--- config.mk ---
export PLATFORM = asap7
export DESIGN_NAME = alu_cmd_responder
export DESIGN_NICKNAME = d
export VERILOG_FILES = /design/src/rtl/alu_cmd_pkg.sv /design/src/rtl/alu_core_comb.sv /design/src/rtl/alu_cmd_responder.sv
export SDC_FILE = /design/constraint.sdc
export NUM_CORES = 1
export LEC_CHECK = 0
export ABC_AREA = 1
export BUFFER_PORTS_ARGS = -buffer_cell BUFx2_ASAP7_75t_R
export CAP_MARGIN = 20
export CORE_ASPECT_RATIO = 1.25
export CORE_MARGIN = 1
export CORE_UTILIZATION = 40
export CORNER = TC
export CTS_BUF_LIST = BUFx8_ASAP7_75t_R
export DETAILED_ROUTE_END_ITERATION = 8
export GPL_TIMING_DRIVEN = 0
export HOLD_SLACK_MARGIN = 10.0
export SLEW_MARGIN = 30
export SYNTH_ARGS = -nofsm -noshare
export SYNTH_HDL_FRONTEND = slang
export SYNTH_HIERARCHICAL = 1
export SYNTH_MINIMUM_KEEP_SIZE = 0
export SYNTH_SLANG_ARGS = --single-unit
--- constraint.sdc ---
# times in ps, capacitances in fF
create_clock -name clk -period 690 [get_ports clk]
set_clock_uncertainty 5 [all_clocks]
set_input_delay 69 -clock clk [delete_from_list [all_inputs] [get_ports clk]]
set_output_delay 69 -clock clk [all_outputs]
set_load 3 [all_outputs]
--- src/rtl/alu_cmd_pkg.sv ---
// alu_cmd_pkg: shared op/state encodings and default width for the ALU command responder.
package alu_cmd_pkg;
    localparam int DEF_WIDTH = 4;
    typedef enum logic [1:0] {OP_ADD = 2'b00, OP_SUB = 2'b01, OP_CMP = 2'b10, OP_AND = 2'b11} op_e;
    typedef enum logic [1:0] {IDLE = 2'b00, EXEC = 2'b01, RESP = 2'b10} state_e;
endpackage

--- src/rtl/alu_core_comb.sv ---
// alu_core_comb: combinational 4-op ALU datapath (add, sub, compare, and).
module alu_core_comb
    import alu_cmd_pkg::*;
#(
    parameter int WIDTH = DEF_WIDTH
) (
    input  op_e              op,
    input  logic [WIDTH-1:0] a,
    input  logic [WIDTH-1:0] b,
    output logic [WIDTH-1:0] result,
    output logic             carry,
    output logic             agtb,
    output logic             aeqb,
    output logic             bgta
);
    logic [WIDTH:0] sum, diff;
    assign sum  = {1'b0, a} + {1'b0, b};
    // top bit of a + ~b + 1 is the no-borrow flag
    assign diff = {1'b0, a} + {1'b0, ~b} + (WIDTH+1)'(1);
    always_comb begin
        result = op == OP_ADD ? sum[WIDTH-1:0] : op == OP_SUB ? diff[WIDTH-1:0] : op == OP_AND ? (a & b) : '0;
        carry  = op == OP_ADD ? sum[WIDTH] : op == OP_SUB ? diff[WIDTH] : 1'b0;
        agtb   = op == OP_CMP && a > b;
        aeqb   = op == OP_CMP && a == b;
        bgta   = op == OP_CMP && b > a;
    end
endmodule

--- src/rtl/alu_cmd_responder.sv ---
// alu_cmd_responder: valid/ready front-end to alu_core_comb (IDLE -> EXEC -> RESP).
// Define ALU_OPCOUNT_EN to enable the saturating completed-response counter on op_count.
module alu_cmd_responder
    import alu_cmd_pkg::*;
#(
    parameter int WIDTH = DEF_WIDTH,
    parameter int CNT_W = 8
) (
    input  logic             clk,
    input  logic             rst,
    input  logic             req_valid,
    output logic             req_ready,
    input  logic             req_s0,
    input  logic             req_s1,
    input  logic [WIDTH-1:0] req_a,
    input  logic [WIDTH-1:0] req_b,
    output logic             rsp_valid,
    input  logic             rsp_ready,
    output logic [1:0]       rsp_op,
    output logic [WIDTH-1:0] rsp_result,
    output logic             rsp_carry,
    output logic             rsp_agtb,
    output logic             rsp_aeqb,
    output logic             rsp_bgta,
    output logic             busy,
    output logic [CNT_W-1:0] op_count
);
    state_e           state, state_nx;
    op_e              op_q;
    logic [WIDTH-1:0] a_q, b_q, c_res;
    logic             c_carry, c_agtb, c_aeqb, c_bgta;

    always_comb begin
        state_nx  = state == IDLE ? (req_valid ? EXEC : IDLE) :
                    state == EXEC ? RESP : (rsp_ready ? IDLE : RESP);
        req_ready = state == IDLE;
        rsp_valid = state == RESP;
        busy      = state != IDLE;
    end

    always_ff @(posedge clk) begin
        if (rst) begin
            state <= IDLE;
            op_q  <= OP_ADD;
            a_q   <= '0;
            b_q   <= '0;
        end else begin
            state <= state_nx;
            if (req_valid && req_ready) begin
                op_q <= op_e'({req_s1, req_s0});
                a_q  <= req_a;
                b_q  <= req_b;
            end
        end
    end

    alu_core_comb #(.WIDTH(WIDTH)) u_core (
        .op(op_q), .a(a_q), .b(b_q), .result(c_res),
        .carry(c_carry), .agtb(c_agtb), .aeqb(c_aeqb), .bgta(c_bgta)
    );

    always_ff @(posedge clk) begin
        if (rst) begin
            rsp_op     <= '0;
            rsp_result <= '0;
            rsp_carry  <= 1'b0;
            rsp_agtb   <= 1'b0;
            rsp_aeqb   <= 1'b0;
            rsp_bgta   <= 1'b0;
        end else if (state == EXEC) begin
            rsp_op     <= op_q;
            rsp_result <= c_res;
            rsp_carry  <= c_carry;
            rsp_agtb   <= c_agtb;
            rsp_aeqb   <= c_aeqb;
            rsp_bgta   <= c_bgta;
        end
    end

`ifdef ALU_OPCOUNT_EN
    logic [CNT_W-1:0] cnt;
    always_ff @(posedge clk) begin
        if (rst) cnt <= '0;
        else if (rsp_valid && rsp_ready && cnt != '1) cnt <= cnt + 1'b1;
    end
    assign op_count = cnt;
`else
    assign op_count = '0;
`endif
endmodule
==> metrics.cfg, run 1 <==
[cts]
clk_latency_ps=46
cts_tree=done
htreeDepth=1
cts_made_buffers=3
cts_hold_buf=0
postCtsSetupBuffers=0
cts.repair.resized=0
cts_buffer_depth=2
clock_tree.root_cell=BUFx8
path_clk_slew_ps=17
numClockSinks=22

[route]
drt-m2-wl_um=125
drt-vias-per-instance=4.88
drtIter0Drc=19
wl_m4_um=27
vias=1406
drcViolationCount=0
wl_um=328
firstDrtPassIters=2
routedWlPerCell_um=1.14
route.m3.wl_um=159
postRouteAntennaNets=0

[critical_path]
cp_top_family=adder cells
required_ps=719
reg2reg_from=a_q[0]$_SDFFE_PP0P_
critical_path_class=reg -> reg
max_stage_delay_ps=58
worst-path-max-fanout=4
cp_num_cells=9
cpMaxStageDelayCell=FAx1
cp-endpoint=rsp_result[2]$_SDFFE_PP0P_
r2r-end=rsp_result[2]$_SDFFE_PP0P_
crit_chain=INVx1, AND2x2, FAx1, FAx1, AO21x1, AO21x1, INVx1, OR3x1, AOI21x1
rrSetupSlack_ps=388
worst_r2r_path_depth=9
crit_buf_inv=2
endpoint_kind=flop
crit_path_start_kind=flop
arrival_ps=331
critPathLaunch=a_q[0]$_SDFFE_PP0P_

[final_layout]
finalNetCount=246
antenna_cells=0
layout.cells.most_common_list=BUFx2 (37), INVx1 (36), DFFHQNx1 (22), NOR2x1 (17), OAI21x1 (15)
final_common_cell=BUFx2
drive_gt1_share_pct=32.9
syn_to_final_growth_pct=20.1
layoutNonFillerInstCount=288
final_area_um2=26.7

[yosys]
synth_warnings=33
syn-cell-area_um2=22.2
ys_ff_latch=22
yosys.cell_types.count=30
syn_inst=192
synth.avg_cell_area_um2=0.116
ys_seq_area_share_pct=28.9

[timing]
min_period_over_period_pct=43.8
rsz0062_at_grt=false
setup_slack_ps=388
finalHoldViolCount=0
slew_headroom_pct=77.9
tightestPinTransition_ps=70.7
tns_ps=0
setup_viol=0
period_needed_ps=302
fmax_ghz=3.31
maxSlewViolCount=0

[grt]
globalRoute.totalOverflow=0
grt_use_total_pct=4.84
grt_first_pass_wirelength_um=579
grt_pass1_vias=1437
grt_max_degree=14

[placement]
place_area_um2=26.1
place_worst_setup_slack_ps=383
port_buffers=25
place.gp.congestion=0.484
dp.cells=284
hpwl_um=277

[status]
outcome=finished clean

[floorplanning]
io_pins=35
die_area_um2=89.5
dieHeight_um=10.3
die_w_um=8.67
initial_utilization_pct=41.6
row_count=30
core_area_um2=53.4

[hold_path]
hp-class=in -> reg

[power_and_ir_drop]
power.density_mw_per_mm2=4190
vdd_drop_max_mv=0.959
power_mw=0.112
p_leak_nw=21.7

[run]
cap_violations=0

-- kinds of logic (layout without fill, tap and decap cells) --
kind of cell	after synthesis	count (layout)	share of synthesized area (%)
and+or+nand+nor	57	57	26.9
adders and majority gates	3	3	2.76
DFF	22	22	28.9
buffers and inverters	58	87	14.6
xor gates and xnor gates	5	5	3.74
AOI/OAI and AO/OA	46	46	23.0
other	1	8	0.197
-- worst reg2reg max path, stage by stage (launching register included) --
cell	delay, ps
DFFHQNx1	51
INVx1	20
AND2x2	31
FAx1	35
FAx1	59
AO21x1	25
AO21x1	17
INVx1	8
OR3x1	28
AOI21x1	13
-- Yosys cell counts, drive strengths merged --
cell / number / area (µm²)
AOI211: 2 / 0.350
OA21: 3 / 0.306
DFFHQN: 22 / 6.42
TIELO: 1 / 0.0437
AO221: 1 / 0.146
AOI21: 10 / 1.17
NOR2: 27 / 2.95
NAND2: 4 / 0.350
NOR3: 3 / 0.481
AND3: 6 / 0.642
BUF: 17 / 1.37
AO21: 14 / 1.24
OAI21: 15 / 1.75
AND2: 5 / 0.437
OR2: 1 / 0.0875
AOI22: 1 / 0.146
FA: 3 / 0.612
XOR2: 2 / 0.335
NAND3: 1 / 0.160
XNOR2: 3 / 0.496
OR3: 10 / 0.875
INV: 41 / 1.87
-- registers in the layout, indices dropped and copies added (netlist names), 2 cells and up --
signal / cells
a_q: 4
op_q: 2
b_q: 4
state: 2
rsp_result: 4
rsp_op: 2
-- metrics by stage --
step / hold WS, ps / util (%)
final: 30.5 / 50.0
after global routing: 32.9 / 50.0
after CTS: 30.2 / 50.0
after detailed placement: 61.5 / 48.9
after global placement: 61.0 / 48.9
after floorplan: 59.6 / -
-- per-layer routing --
| metal | global-route usage, % | share of wire [%] |
|---|---|---|
| M7 | 0 | 0 |
| M6 | 0 | 0 |
| M5 | 2.10 | 4.3 |
| M4 | 1.73 | 8.2 |
| M3 | 10.2 | 48 |
| M2 | 9.45 | 38 |
-- where the power goes --
part / internal, mW / switching [mW]
clock: 0.0154 / 0.0129
sequential: 0.0413 / 0.00126
combinational: 0.0163 / 0.0246
-- worst min path at each step --
| stage | from | end | slack (ps) | depth (start not counted) |
|---|---|---|---|---|
| final | rst | state[1]$_SDFF_PP0_ | 30 | 2 |
| after global placement | rsp_result[0]$_SDFFE_PP0P_ | rsp_result[0]$_SDFFE_PP0P_ | 61 | 2 |
| after floorplan | rsp_result[2]$_SDFFE_PP0P_ | rsp_result[2]$_SDFFE_PP0P_ | 60 | 2 |
| after CTS | rst | state[1]$_SDFF_PP0_ | 30 | 2 |
| after global routing | rst | state[1]$_SDFF_PP0_ | 33 | 2 |
| after detailed placement | rsp_result[0]$_SDFFE_PP0P_ | rsp_result[0]$_SDFFE_PP0P_ | 62 | 2 |
-- layout make-up --
class,count,area (µm²)
timing repair buffer,25,1.82
sequential,22,6.42
clock buffer,3,0.525
multi-input combinational,111,12.5
tap,60,1.75
tie,8,0.350
clock inverter,1,0.0729
buffer,17,1.37
inverter,41,1.87
fill,325,26.7
No activity file was read; power rests on OpenSTA's default activity.
==> inputs of run 2 (changes only) <==
==> constraint.sdc (replaced) <==
# times in ps, capacitances in fF
create_clock -name clk -period 250 [get_ports clk]
set_clock_uncertainty 5 [all_clocks]
set_input_delay 25 -clock clk [delete_from_list [all_inputs] [get_ports clk]]
set_output_delay 25 -clock clk [all_outputs]
set_load 3 [all_outputs]
==> run 2 against run 1 <==
  * Wire length up 1.8%
  * Highest routed layer unchanged
  * Critical path type unchanged
  * Sequential power rose to 2.8 times the previous value
  * Fmax up 5.9%
  * Worst hold slack worse by 18 ps
  * The run now ends with setup timing unresolved
  * Sequential share of layout area down 1.6 points
  * Setup slack worse by 420 ps
==> metrics.cfg, run 2 (synthesis gave the netlist of run 1 again) <==
[timing]
rsz0062_at_grt=true
tightestPinTransition_ps=70.0
setup_slack_ps=-35.2
slew_headroom_pct=78.1
fmax_ghz=3.51
min_period_over_period_pct=114
maxSlewViolCount=0
period_needed_ps=285
finalHoldViolCount=0
setup_viol=7

[critical_path]
worst-path-max-fanout=2
required_ps=279
cp_num_cells=9
arrival_ps=314
crit_chain=INVx2, AND2x4, FAx1, FAx1, AO21x1, AO21x1, INVx1, OR3x1, AOI21x1
crit_path_start_kind=flop
endpoint_kind=flop
cpMaxStageDelayCell=DFFHQNx1
worst_r2r_path_depth=9
crit_buf_inv=2
critical_path_class=reg -> reg
cp_top_family=adder cells
max_stage_delay_ps=55

[placement]
place.gp.congestion=0.493
hpwl_um=278
place_area_um2=26.3
port_buffers=25

[final_layout]
antenna_cells=0
fin_util_pct=53.5
final_area_um2=28.5
finalNetCount=264
drive_gt1_share_pct=41.9
final_common_cell=BUFx2
reg.largest.list=a_q x4, b_q x4, rsp_result x4
syn_to_final_growth_pct=28.5
layout.cells.most_common_list=BUFx2 (51), INVx1 (28), DFFHQNx1 (22), NOR2x1 (16), OAI21x1 (15)
fill_cells=312

[run]
cap_violations=0

[floorplanning]
initial_utilization_pct=41.6
io_pins=35
row_count=30
dieHeight_um=10.3
die_area_um2=89.5
die_w_um=8.67
core_area_um2=53.4

[route]
drtIter0Drc=34
postRouteAntennaNets=0
wl_um=334
route.m3.wl_um=170
firstDrtPassIters=2
routedWlPerCell_um=1.09
drcViolationCount=0
drt-m2-wl_um=133
drt-vias-per-instance=4.79
vias=1467
wl_m4_um=15

[grt]
globalRoute.totalOverflow=0
grt_use_total_pct=5.03
grt_max_degree=14
grt_first_pass_wirelength_um=610
grt_pass1_vias=1572

[cts]
htreeDepth=1
numClockSinks=22
path_clk_slew_ps=18
cts_buffer_depth=2
cts_tree=done
cts_made_buffers=3
clk_latency_ps=46
clock_tree.root_cell=BUFx8

[status]
violations=setup timing
outcome=complete, but fails checks

[power_and_ir_drop]
power.density_mw_per_mm2=11200
p_leak_nw=24.1
vdd_drop_max_mv=3.44

[hold_path]
hp-class=in -> reg
holdPathStages=4

==> run 2: report_power, final <==
| part | internal [mW] | switching, mW | leakage, nW |
|---|---|---|---|
| logic | 0.0525 | 0.0706 | 18.4 |
| registers | 0.114 | 0.00407 | 4.91 |
| clock network | 0.0426 | 0.0354 | 0.793 |
| total | 0.209 | 0.110 | 24.1 |
==> run 2: final timing paths <==
path	from	end	slack, ps
worst max-delay path	b_q[0]$_SDFFE_PP0P_	rsp_result[2]$_SDFFE_PP0P_	-35
worst min-delay path	req_valid	b_q[3]$_SDFFE_PP0P_	12
worst max register to register	b_q[0]$_SDFFE_PP0P_	rsp_result[2]$_SDFFE_PP0P_	-35
worst min register to register	rsp_aeqb$_SDFFE_PP0P_	rsp_aeqb$_SDFFE_PP0P_	61
==> run 2: layout make-up <==
type,instances,area (µm²),share of cell area [%]
Buffer,17,1.37,4.80
Tie cell,8,0.350,1.23
Clock inverter,1,0.0729,0.255
Sequential cell,22,6.42,22.5
Tap cell,60,1.75,6.13
Timing Repair Buffer,43,3.31,11.6
Multi-Input combinational cell,111,12.8,44.7
Inverter,41,2.00,7.00
Clock buffer,3,0.525,1.84
==> run 2: worst min-delay path: stages <==
cell	delay, ps
BUFx2	15
NAND3x1	13
OAI21x1	15
NOR2x2	9
==> run 2: metal layers <==
layer | part of all wire, % | global-route usage [%]
M7 | 0 | 0
M6 | 0 | 0
M5 | 4.5 | 2.24
M4 | 4.5 | 1.00
M3 | 51 | 11.0
M2 | 40 | 9.93
==> run 2: stage by stage <==
step	std cells	setup TNS (ps)	worst slack (ps)	power, mW	hold slack [ps]
2_1_floorplan	199	-105	-32.3	0.221	22.9
3_3_place_gp	284	-171	-46.9	0.235	37.0
3_5_place_dp	284	-171	-47.1	0.236	37.2
4_1_cts	305	-141	-35.5	0.320	12.6
5_1_grt	306	-198	-46.6	0.331	14.7
6_report	306	-128	-35.2	0.319	12.4
==> run 2: repair_timing <==
item,CTS,global route
hold buffers,14,0
cloned,0,0
pin swaps,6,6
setup buffers,3,2
gates resized for setup,3,5
setup endpoints to repair,7,7
endpoints found under the hold margin,12,0
==> inputs of run 3 (changes only) <==
--- a/config.mk
+++ b/config.mk
@@ -16,6 +16,7 @@
 export DETAILED_ROUTE_END_ITERATION = 8
 export GPL_TIMING_DRIVEN = 0
 export HOLD_SLACK_MARGIN = 10.0
+export REMOVE_ABC_BUFFERS = 1
 export SLEW_MARGIN = 30
 export SYNTH_ARGS = -nofsm -noshare
 export SYNTH_HDL_FRONTEND = slang
==> run 3 against run 2 <==
  * The flow still finishes with violations (setup timing)
  * Clock power rose by 14%
  * Fmax fell by 2.1%
  * First-iteration DRC count rose by 2.9%
  * Critical path depth did not move
  * Core utilization fell by 1.3 points
  * Via count rose by 2.2%
==> metrics.cfg, run 3 (synthesis gave the netlist of run 1 again) <==
[timing]
setup_slack_ps=-41.2
maxSlewViolCount=0
setup_viol=7
min_period_over_period_pct=116
hold_slack_ps=11.0
fmax_ghz=3.43
period_needed_ps=291
tightestPinTransition_ps=130
rsz0062_at_grt=true
finalHoldViolCount=0
slew_headroom_pct=59.4

[final_layout]
drive_gt1_share_pct=40.5
final_area_um2=27.9
final_common_cell=BUFx2
antenna_cells=0
layoutNonFillerInstCount=297
layout.cells.most_common_list=BUFx2 (38), INVx1 (28), DFFHQNx1 (20), NOR2x1 (16), OAI21x1 (15)
syn_to_final_growth_pct=25.5
reg.largest.list=a_q x4, b_q x4, rsp_result x4
finalNetCount=255
fin_util_pct=52.2

[grt]
grt_pass1_vias=1488
grt_first_pass_wirelength_um=607
grt_max_degree=16
grt_use_total_pct=5.09
globalRoute.totalOverflow=0

[floorplanning]
initial_utilization_pct=41.6
row_count=30
io_pins=35
die_w_um=8.67
die_area_um2=89.5
dieHeight_um=10.3
core_area_um2=53.4

[critical_path]
worst-path-max-fanout=3
required_ps=276
max_stage_delay_ps=55
crit_buf_inv=2
worst_r2r_path_depth=9
cp_num_cells=9
crit_path_start_kind=flop
arrival_ps=317
critical_path_class=reg -> reg
cpMaxStageDelayCell=FAx1
endpoint_kind=flop
cp_top_family=adder cells
crit_chain=INVx2, AND2x4, FAx1, FAx1, AO21x1, AO21x1, INVx1, OR3x1, AOI21x1

[route]
drtIter0Drc=35
postRouteAntennaNets=0
wl_um=342
vias=1499
drcViolationCount=0
drt-vias-per-instance=5.05
routedWlPerCell_um=1.15
firstDrtPassIters=4

[status]
outcome=complete, but fails checks
violations=setup timing

[placement]
hpwl_um=266
dp.cells=268
place_worst_setup_slack_ps=-53.9
port_buffers=26
place.gp.congestion=0.497
place_area_um2=24.8

[cts]
clk_latency_ps=45
clock_tree.root_cell=BUFx8
cts_buffer_depth=2
cts_made_buffers=3
htreeDepth=1
numClockSinks=22
cts_tree=done
path_clk_slew_ps=17

[run]
cap_violations=0

[hold_path]
holdPathStages=2
hp-class=in -> reg

[power_and_ir_drop]
power.density_mw_per_mm2=11700
p_leak_nw=23.2
vdd_drop_max_mv=2.79

## run 3: cell types whose count changed in the layout (fill, tap and decap cells not counted), moves of 2 or more
cell | before | now
BUFx2 | 51 | 38
BUFx3 | 6 | 12
BUFx6f | 3 | 1
DFFHQNx1 | 22 | 20
DFFHQNx2 | 0 | 2
INVx3 | 2 | 0
## run 3: per-stage QoR
stage	total power, mW	TNS, ps
5_1_grt	0.339	-263
3_3_place_gp	0.228	-365
6_report	0.327	-178
3_5_place_dp	0.228	-344
4_1_cts	0.327	-184
2_1_floorplan	0.212	-147
## run 3: report_power, final
group | leakage (nW) | internal [mW] | switching (mW)
Clock | 0.955 | 0.0543 | 0.0343
Sequential | 5.02 | 0.114 | 0.00512
Combinational | 17.2 | 0.0503 | 0.0689
## run 3: cell type report
| type | instances | area (µm²) |
|---|---|---|
| Fill cell | 322 | 25.5 |
| Clock buffer | 4 | 0.700 |
| Multi-Input combinational cell | 111 | 12.7 |
| Inverter | 41 | 2.01 |
| Sequential cell | 22 | 6.44 |
| Tie cell | 8 | 0.350 |
| Tap cell | 60 | 1.75 |
| Timing Repair Buffer | 51 | 3.97 |
## run 3: worst reg2reg max path, stage delays in order (launching register included)
cell,delay [ps]
DFFHQNx1,54
INVx2,14
AND2x4,22
FAx1,37
FAx1,55
AO21x1,25
AO21x1,16
INVx1,8
OR3x1,28
AOI21x1,13
## run 3: timing repair
action | 4_1_cts | 5_1_grt
hold buffers | 12 | 0
pin swaps | 14 | 4
endpoints found under the setup margin | 19 | 8
setup buffers | 8 | 5
resized for setup | 15 | 0
endpoints found under the hold margin | 11 | 0
## run 3: path summary, 6_finish.rpt
path	endpoint	slack (ps)	startpoint
setup reg to reg	rsp_result[2]$_SDFFE_PP0P_	-41	b_q[0]$_SDFFE_PP0P_
hold reg to reg	rsp_op[1]$_SDFFE_PP0P_	61	rsp_op[1]$_SDFFE_PP0P_
hold / removal	rsp_bgta$_SDFFE_PP0P_	11	rst
setup / recovery	rsp_result[2]$_SDFFE_PP0P_	-41	b_q[0]$_SDFFE_PP0P_
## run 3: per-layer routing
metal,up-vias,GRT usage [%],share of wire (%),wire (µm)
M7,-,0,0,0
M2,764,10.4,39,132
M4,24,1.60,5.6,19
M5,0,1.96,4.7,16
M1,659,-,-,-
M6,0,0,0,0
M3,52,10.6,51,174
